===== config.mk =====
export PLATFORM = ihp-sg13g2
export DESIGN_NAME = spi_slave
export DESIGN_NICKNAME = d
export VERILOG_FILES = /design/src/rtl/hub75_pkg.sv /design/src/rtl/spi_slave.sv
export SDC_FILE = /design/constraint.sdc
export NUM_CORES = 1
export LEC_CHECK = 0
export BUFFER_PORTS_ARGS = -buffer_cell sg13g2_buf_2
export CORE_UTILIZATION = 53
export DETAILED_ROUTE_END_ITERATION = 8
export PLACE_DENSITY = 0.79
export SYNTH_ARGS = -nofsm -noshare
export SYNTH_HDL_FRONTEND = slang
export SYNTH_SLANG_ARGS = --single-unit

===== constraint.sdc =====
create_clock -name spi_clk -period 1.3 [get_ports spi_clk]
set_clock_uncertainty 0.1 [all_clocks]
set_input_delay 0.26 -clock spi_clk [delete_from_list [all_inputs] [get_ports spi_clk]]
set_output_delay 0.26 -clock spi_clk [all_outputs]
set_load 0.03 [all_outputs]

===== src/rtl/hub75_pkg.sv =====
// Shared HUB75 definitions: the pixel word width and type used from the SPI front end
// through the panel pipeline.
package hub75_pkg;

  localparam int WORD_WIDTH = 16;

  typedef logic [WORD_WIDTH-1:0] pixel_word_t;

endpackage


===== src/rtl/spi_slave.sv =====
// Receive-only SPI slave (mode 0): deserialises MOSI MSB first into words and
// strobes pixel_clock for one spi_clk cycle as each word completes.
module spi_slave #(
  parameter int WORD_WIDTH = hub75_pkg::WORD_WIDTH
) (
  input  logic                  spi_clk,
  input  logic                  reset,
  input  logic                  spi_mosi,
  output logic [WORD_WIDTH-1:0] data,
  output logic                  pixel_clock
);

  localparam int                     COUNT_WIDTH = $clog2(WORD_WIDTH);
  localparam logic [COUNT_WIDTH-1:0] LAST_BIT    = COUNT_WIDTH'(WORD_WIDTH - 1);

  // Only WORD_WIDTH-1 bits need storing: the final bit comes straight from MOSI.
  logic [WORD_WIDTH-2:0]  shift;
  logic [COUNT_WIDTH-1:0] bit_count;
  logic                   word_done;
  logic [WORD_WIDTH-1:0]  next_word;

  assign word_done = (bit_count == LAST_BIT);
  assign next_word = {shift, spi_mosi};

  // No chip select exists, so reset is the only thing that re-aligns word framing.
  always_ff @(posedge spi_clk or posedge reset) begin
    if (reset) begin
      shift       <= '0;
      bit_count   <= '0;
      data        <= '0;
      pixel_clock <= 1'b0;
    end else begin
      shift       <= next_word[WORD_WIDTH-2:0];
      bit_count   <= word_done ? '0 : bit_count + COUNT_WIDTH'(1);
      pixel_clock <= word_done;
      if (word_done) begin
        data <= next_word;
      end
    end
  end

endmodule


==> results_dict.tcl, run 1 <==
set metrics [dict create \
    synth_seq_area_share_pct 80.9 \
    maxSlewViolCount 0 \
    rsz0062_at_grt "no" \
    dp_hpwl_um 1830 \
    die_h_um 99.1 \
    syn_to_final_growth_pct 15.4 \
    ys_types 10 \
    coreArea_mm2 0.00386 \
    synthTopCellsByCount "36 x dfrbpq_1, 16 x mux2_1, 3 x inv_1" \
    synth_top_area_share_pct 80.9 \
    syn_nets 66 \
    slew-limit-headroom_pct 90.3 \
    path_class "reg2reg" \
    ant_nets 0 \
    cts_setup_buffers 0 \
    fin_nets 103 \
    numCtsBuffers 9 \
    cts_sinks 36 \
    ys_ff_latch 36 \
    pwr-share-clk_pct 18.9 \
    diodes 0 \
    drc 0 \
    htreeDepth 3 \
    p_per_area_mw_per_mm2 781 \
    worstHoldPathType "reg2reg" \
    comb_power_share_pct 4.0 \
    setup_viol 0 \
    gr-usage-all-layers_pct 4.28 \
    dieWidth_um 99.1 \
    fin_crit_ns 1.11 \
    synthTopCellsByArea "dfrbpq_1 81%, mux2_1 13%, xnor2_1 1.3%" \
    fillers 178 \
    place_congestion 0.497 \
    dp.cells 88 \
    layoutNonFillerInstCount 102 \
    nWellTaps 0 \
    port-buffer-count 19 \
    required_ns 1.31 \
    outcome "finished clean" \
    dpl_cell_area_mm2 0.00240 \
    syn_area_mm2 0.00218 \
    vias 575 \
    ys_warn_count 1 \
    grt_start_max_net_pins 9 \
    finalSetupTns_ns 0 \
    die_area_mm2 0.00982 \
    grt-ovfl-total 0 \
    clk_pin_slew_ns 0.06 \
    yosys_most_used_dff "dfrbpq_1" \
    critPathCaptureType "register" \
    p_leak_nw 99.7 \
    yosysMostFrequentCell "dfrbpq_1" \
    tightest_slew_ns 0.244 \
    worstPathArrival_ns 1.12 \
    p_int_mw 1.68 \
    wirelength_um 2500 \
    final-hold-violation-count 0 \
    initial_core_util_pct 56.4 \
    timing.hold.ws_ns 0.110 \
    pin_count 20 \
    cts_resized 0 \
    maxCapViolations 0 \
    grt_first_pass_wirelength_um 4180 \
    grt_antenna_before_repair 0 \
    cp-start-kind "register" \
    drt_iter0_drc 32 \
    clk_latency_ns 0.22 \
    swShare_pct 14.5 \
    yosys.area.top_type "dfrbpq_1" \
    p_switching_uw 284 \
    viasPerCell 5.64 \
    clk_path_buf_depth 2 \
    synthCells 63 \
    fmax_ghz 0.904 \
    seq_power_share_pct 77.1 \
    path_max_fanout 7 \
    drive_gt1_share_pct 29.4 \
    peakVddDrop_mv 4.73 \
    drv_fanout 0 \
    cts_tree "built" \
    wl_per_cell_um 24.5 \
    clockRootBuffer "buf_2" \
    drtPass1Iterations 4 \
    final_cell_area_mm2 0.00251 \
    finalCritPeriodShare_pct 85.1 \
    avgSynthCellArea_um2 34.6 \
    grt_pass1_vias 650 \
    num_rows 16 \
    power_mw 1.96 \
]
final cells by class:
| class | count | area, µm² | share of cell area [%] |
|---|---|---|---|
| Clock buffer | 9 | 81.6 | 3.25 |
| Timing Repair Buffer | 28 | 270 | 10.8 |
| Inverter | 3 | 16.3 | 0.649 |
| Multi-Input combinational cell | 22 | 361 | 14.4 |
| Sequential cell | 36 | 1760 | 70.1 |
| Clock inverter | 4 | 21.8 | 0.866 |
worst paths after layout:
check | start | end | slack [ns] | depth (start not counted)
worst max register to register | bit_count[1] | data[6] | 0.19 | 3
worst min register to register | shift[4] | shift[5] | 0.11 | 0
worst max-delay path | bit_count[1] | data[6] | 0.19 | 3
min in group asynchronous | reset | shift[6] | 0.30 | 2
max in group asynchronous | reset | data[8] | 0.52 | 3
worst min-delay path | shift[4] | shift[5] | 0.11 | 0
cells in the final DEF (no fill, tap or decap):
cell and n:
buf_8 1, xor2_1 1, mux2_1 16, dlygate4sd3_1 1, buf_2 28, buf_1 6, nand4_1 1, nand3_1 1
buf_4 1, inv_1 7, xnor2_1 2, nand2_1 1, dfrbpq_1 36
metrics by stage:
stage,setup WS [ns],utilization (%)
after CTS,0.186,64.7
final,0.193,65.1
after floorplan,0.107,-
after global routing,0.107,65.1
after detailed placement,0.215,62.0
after global placement,0.257,62.0
critical path, stage by stage, from the launching register on:
cell      delay [ns]
dfrbpq_1        0.23
nand4_1         0.25
buf_1           0.23
mux2_1          0.17
what timing repair did:
item / 4_1_cts / 5_1_grt
hold endpoints to repair: 0 / 1
hold buffers: 0 / 1
setup endpoints to repair: 0 / 0
power by group through the flow:
| stage | combinational [mW] | clock (mW) | sequential, mW |
|---|---|---|---|
| 3_3_place_gp | 0.0776 | 0 | 1.53 |
| 3_5_place_dp | 0.0786 | 0 | 1.54 |
| 2_1_floorplan | 0.0220 | 0 | 1.55 |
| 6_report | 0.0784 | 0.371 | 1.52 |
| 4_1_cts | 0.0786 | 0.388 | 1.52 |
| 5_1_grt | 0.0853 | 0.427 | 1.52 |
flip-flops by register name, indices dropped and copies added (netlist names):
register,flops
shift,15
data,16
pixel_clock,1
bit_count,4
cells by family (layout without fill, tap and decap cells):
logic type / after synthesis / count (layout) / synth area share (%)
xor+xnor: 3 / 3 / 2.00
flops: 36 / 36 / 80.9
simple gates: 3 / 3 / 1.25
mux: 16 / 16 / 13.3
buf+inv: 5 / 44 / 2.50
layer usage:
| metal | wire length (µm) | global-route usage, % | vias up |
|---|---|---|---|
| Metal1 | - | - | 315 |
| Metal2 | 1250 | 10.4 | 257 |
| Metal3 | 1230 | 7.09 | 3 |
| Metal4 | 19 | 0 | 0 |
| Metal5 | 0 | 0 | - |
Note: power is estimated with default switching activity, not from simulation.
==> run 2, diff against run 1 <==
==> constraint.sdc (replaced) <==
create_clock -name spi_clk -period 1.1 [get_ports spi_clk]
set_clock_uncertainty 0.1 [all_clocks]
set_input_delay 0.22 -clock spi_clk [delete_from_list [all_inputs] [get_ports spi_clk]]
set_output_delay 0.22 -clock spi_clk [all_outputs]
set_load 0.03 [all_outputs]
==> results_dict.tcl, run 2 (synthesis results as in run 1) <==
set metrics [dict create \
    required_ns 1.11 \
    maxCapViolations 0 \
    numCtsBuffers 9 \
    cts_sinks 36 \
    final-hold-violation-count 0 \
    drc 0 \
    outcome "finished clean" \
    grt_pass1_vias 684 \
    coreArea_mm2 0.00386 \
    peakVddDrop_mv 2.53 \
    largest-register "data" \
    ff_latch_area_mm2 0.00176 \
    num_rows 16 \
    slew-limit-headroom_pct 91.5 \
    critPathCaptureType "register" \
    clk_latency_ns 0.23 \
    dp_hpwl_um 1940 \
    viasPerCell 5.61 \
    dp_slack_ns 0.0987 \
    clk_path_buf_depth 2 \
    largest_reg_flops 16 \
    drtPass1Iterations 4 \
    ant_nets 0 \
    fin_nets 104 \
    cts_resized 0 \
    layout_common_cells "36 x dfrbpq_1, 30 x buf_2, 16 x mux2_1" \
    nWellTaps 0 \
    path_class "reg2reg" \
    finalCritPeriodShare_pct 92.9 \
    die_h_um 99.1 \
    path_max_fanout 8 \
    rsz0062_at_grt "no" \
    grt_antenna_before_repair 0 \
    setup_viol 0 \
    cts_tree "built" \
    p_leak_nw 100 \
    dieWidth_um 99.1 \
    multiInputGateArea_um2 361 \
    diodes 0 \
    port-buffer-count 19 \
    fin_crit_ns 1.02 \
    wl_per_cell_um 25.3 \
    grt-ovfl-total 0 \
    clk_pin_slew_ns 0.06 \
    pin_count 20 \
    p_per_area_mw_per_mm2 923 \
    htreeDepth 3 \
    syn_to_final_growth_pct 15.2 \
    wirelength_um 2600 \
    cp-start-kind "register" \
    die_area_mm2 0.00982 \
    place_congestion 0.494 \
    drv_fanout 0 \
    drive_gt1_share_pct 31.1 \
    finalSetupTns_ns 0 \
    drt_iter0_drc 29 \
    grt_start_max_net_pins 9 \
    top_regs "data (16), shift (15), bit_count (4)" \
    fmax_ghz 0.978 \
    maxSlewViolCount 0 \
    worstHoldPathType "reg2reg" \
    gr-usage-all-layers_pct 4.44 \
    grt_first_pass_wirelength_um 4390 \
    vias 578 \
    fin_ws_ns 0.0776 \
    tightest_slew_ns 0.213 \
    initial_core_util_pct 56.4 \
    worstPathArrival_ns 1.03 \
    final_common_cell "dfrbpq_1" \
    clockRootBuffer "buf_2" \
    fillers 178 \
]
run 2: cell types whose count changed in the layout (fill, tap and decap cells not counted):
| cell | change |
|---|---|
| buf_2 | +2 |
| buf_8 | -1 |
| inv_1 | -1 |
| inv_2 | +1 |
run 2: final timing paths:
kind	from	end	slack (ns)	cells past startpoint
min in group asynchronous	reset	shift[2]	0.15	2
max in group asynchronous	reset	bit_count[3]	0.47	4
worst min-delay path	shift[9]	shift[10]	0.11	0
worst max register to register	bit_count[2]	data[8]	0.08	4
worst min register to register	shift[9]	shift[10]	0.11	0
worst max-delay path	bit_count[2]	data[8]	0.08	4
run 2: worst max-delay path: stages, from the launching register on:
cell      delay [ns]
dfrbpq_1        0.22
nand4_1         0.14
buf_1           0.14
buf_2           0.15
mux2_1          0.15
run 2: where the power goes:
| group | switching [mW] | internal (mW) |
|---|---|---|
| Clock | 0.265 | 0.172 |
| Combinational | 0.0547 | 0.0362 |
| Sequential | 0.0157 | 1.77 |
run 2: cell type report:
| cell class | instances | area share (%) |
|---|---|---|
| Timing Repair Buffer | 29 | 10.5 |
| Clock inverter | 4 | 0.867 |
| Clock buffer | 9 | 3.25 |
| Inverter | 3 | 0.723 |
| Multi-Input combinational cell | 22 | 14.4 |
| Sequential cell | 36 | 70.2 |
run 2: timing repair:
action                    CTS  global route
setup buffers               0             0
hold endpoints to repair    1             0
hold buffers                1             0
run 2: metal layers:
layer | track usage (%) | vias up | part of all wire, % | wire, µm
Metal1 | - | 318 | - | -
Metal2 | 11.0 | 260 | 54 | 1400
Metal3 | 7.17 | 0 | 46 | 1200
Metal4 | 0 | 0 | 0 | 0
Metal5 | 0 | - | 0 | 0
run 2: per-stage QoR:
| step | cells | util, % | hold slack, ns | area (µm²) | power [mW] |
|---|---|---|---|---|---|
| floorplan | 63 | - | 0.0928 | 2180 | 1.86 |
| global route | 103 | 65.0 | 0.123 | 2510 | 2.40 |
| finish | 103 | 65.0 | 0.109 | 2510 | 2.32 |
| CTS | 103 | 65.0 | 0.116 | 2510 | 2.33 |
| detailed placement | 89 | 61.9 | 0.0986 | 2390 | 1.91 |
| global placement | 89 | 61.9 | 0.0976 | 2390 | 1.90 |
==> run 3, diff against run 2 <==
--- a/config.mk
+++ b/config.mk
@@ -6,9 +6,9 @@
 export NUM_CORES = 1
 export LEC_CHECK = 0
 export BUFFER_PORTS_ARGS = -buffer_cell sg13g2_buf_2
-export CORE_UTILIZATION = 53
+export CORE_UTILIZATION = 48
 export DETAILED_ROUTE_END_ITERATION = 8
-export PLACE_DENSITY = 0.79
+export PLACE_DENSITY = 0.76
 export SYNTH_ARGS = -nofsm -noshare
 export SYNTH_HDL_FRONTEND = slang
 export SYNTH_SLANG_ARGS = --single-unit
==> constraint.sdc (replaced) <==
create_clock -name spi_clk -period 0.9 [get_ports spi_clk]
set_clock_uncertainty 0.1 [all_clocks]
set_input_delay 0.18 -clock spi_clk [delete_from_list [all_inputs] [get_ports spi_clk]]
set_output_delay 0.18 -clock spi_clk [all_outputs]
set_load 0.03 [all_outputs]
==> results_dict.tcl, run 3 (synthesis results as in run 1) <==
set metrics [dict create \
    outcome "finished, violations left" \
    violations "setup timing" \
    clockRootBuffer "buf_2" \
    grt_antenna_before_repair 0 \
    crit_path_top_delay_cell "dfrbpq_1" \
    nWellTaps 0 \
    fin_ws_ns -0.0727 \
    coreArea_mm2 0.00429 \
    tightest_slew_ns 0.160 \
    port-buffer-count 19 \
    cp-start-kind "register" \
    rsz0062_at_grt "yes" \
    wl_per_cell_um 26.2 \
    fin_crit_ns 0.973 \
    syn_to_final_growth_pct 20.9 \
    viasPerCell 5.60 \
    rr_endpoint "data[1]" \
    dp_hpwl_um 2080 \
    place_congestion 0.494 \
    fmax_ghz 1.03 \
    final_common_cell "dfrbpq_1" \
    timing.hold.ws_ns 0.110 \
    path_class "reg2reg" \
    cts_tree "built" \
    ant_nets 0 \
    num_rows 17 \
    dpl_cell_area_mm2 0.00243 \
    critPathCaptureType "register" \
    die_h_um 102 \
    path_cells "nand4_1 > buf_1 > buf_8 > mux2_1" \
    die_area_mm2 0.0105 \
    maxSlewViolCount 0 \
    slew-limit-headroom_pct 93.6 \
    grt-ovfl-total 0 \
    drt_iter0_drc 33 \
    post-route-util_pct 61.4 \
    grt_first_pass_wirelength_um 4660 \
    drv_fanout 0 \
    max_stage_delay_ns 0.21 \
    cts_sinks 36 \
    reg2reg_from "bit_count[3]" \
    htreeDepth 3 \
    final_cell_area_mm2 0.00263 \
    path_max_fanout 7 \
    final-hold-violation-count 0 \
    worstPathArrival_ns 0.99 \
    fin_nets 115 \
    drc 0 \
    layout_common_cells "33 x dfrbpq_1, 29 x buf_2, 16 x mux2_1" \
    pin_count 20 \
    vias 638 \
    clk_latency_ns 0.23 \
    clk_pin_slew_ns 0.06 \
    gr-usage-all-layers_pct 4.35 \
    largest_reg_flops 16 \
    largest-register "data" \
    numCtsBuffers 9 \
    p_per_area_mw_per_mm2 1080 \
    drive_gt1_share_pct 32.5 \
    clk_path_buf_depth 2 \
    reg2reg_slack_ns -0.07 \
    drtPass1Iterations 5 \
    worstHoldPathType "in2async" \
    p_leak_nw 120 \
    grt_pass1_vias 699 \
    finalCritPeriodShare_pct 108 \
    wirelength_um 2990 \
    required_ns 0.92 \
    maxCapViolations 0 \
    dieWidth_um 102 \
    peakVddDrop_mv 11.1 \
    grt_start_max_net_pins 9 \
    setup_viol 16 \
    diodes 0 \
    initial_core_util_pct 50.8 \
    top_regs "data (16), shift (15), bit_count (4)" \
    reg2reg_depth 4 \
]
-- run 3: changes by cell type in the layout (fill, tap and decap cells not counted) --
cell,before,now
buf_8,0,2
buf_2,30,29
dfrbpq_1,36,33
dfrbpq_2,0,3
buf_4,1,2
buf_1,6,15
-- run 3: stage by stage --
stage | setup TNS (ns) | cells | setup WS [ns] | total power [mW]
3_5_place_dp | -0.0813 | 93 | -0.0292 | 2.33
4_1_cts | 0 | 113 | 0.0133 | 2.86
2_1_floorplan | 0 | 63 | 0.0432 | 2.28
5_1_grt | -1.38 | 114 | -0.0965 | 2.94
3_3_place_gp | 0 | 93 | 0.0189 | 2.32
6_report | -1.02 | 114 | -0.0727 | 2.85
-- run 3: what timing repair did --
item / 4_1_cts / 5_1_grt
endpoints found under the hold margin: 1 / 0
gates resized for setup: 0 / 8
hold buffers: 1 / 0
endpoints found under the setup margin: 15 / 19
cloned: 0 / 0
setup buffers: 6 / 2
pin swaps: 1 / 1
-- run 3: how the worst max path moves through the flow --
stage                  from  endpoint  cells past startpoint  slack [ns]
2_1_floorplan  bit_count[1]   data[0]                      4        0.04
3_3_place_gp   bit_count[2]   data[6]                      3        0.02
3_5_place_dp   bit_count[1]   data[1]                      3       -0.03
4_1_cts        bit_count[2]   data[7]                      4        0.01
5_1_grt        bit_count[3]  data[10]                      4        -0.1
6_report       bit_count[3]   data[1]                      4       -0.07
-- run 3: power breakdown --
group,internal (mW),switching (mW)
Combinational,0.0452,0.0681
Sequential,2.17,0.0204
Clock,0.210,0.336
-- run 3: critical path: cells and delay by family (launching register included) --
| family | cells | cell delay, ns |
|---|---|---|
| buffers and inverters | 2 | 0.23 |
| flip-flops | 1 | 0.21 |
| AND/OR/NAND/NOR | 1 | 0.18 |
| multiplexers | 1 | 0.14 |
-- run 3: area by class of cell --
cell class              count  area (µm²)
multi-input cells          22         361
repair buffers             40         383
clock inverters             4        21.8
inverters                   3        18.1
flip-flops and latches     36        1770
fillers                   214        1650
clock buffers               9        81.6
-- run 3: metal layers --
layer / vias up / global-route usage (%) / routed length (µm)
Metal1: 342 / - / -
Metal2: 284 / 11.0 / 1630
Metal3: 12 / 6.92 / 1310
Metal4: 0 / 0 / 46
Metal5: - / 0 / 0
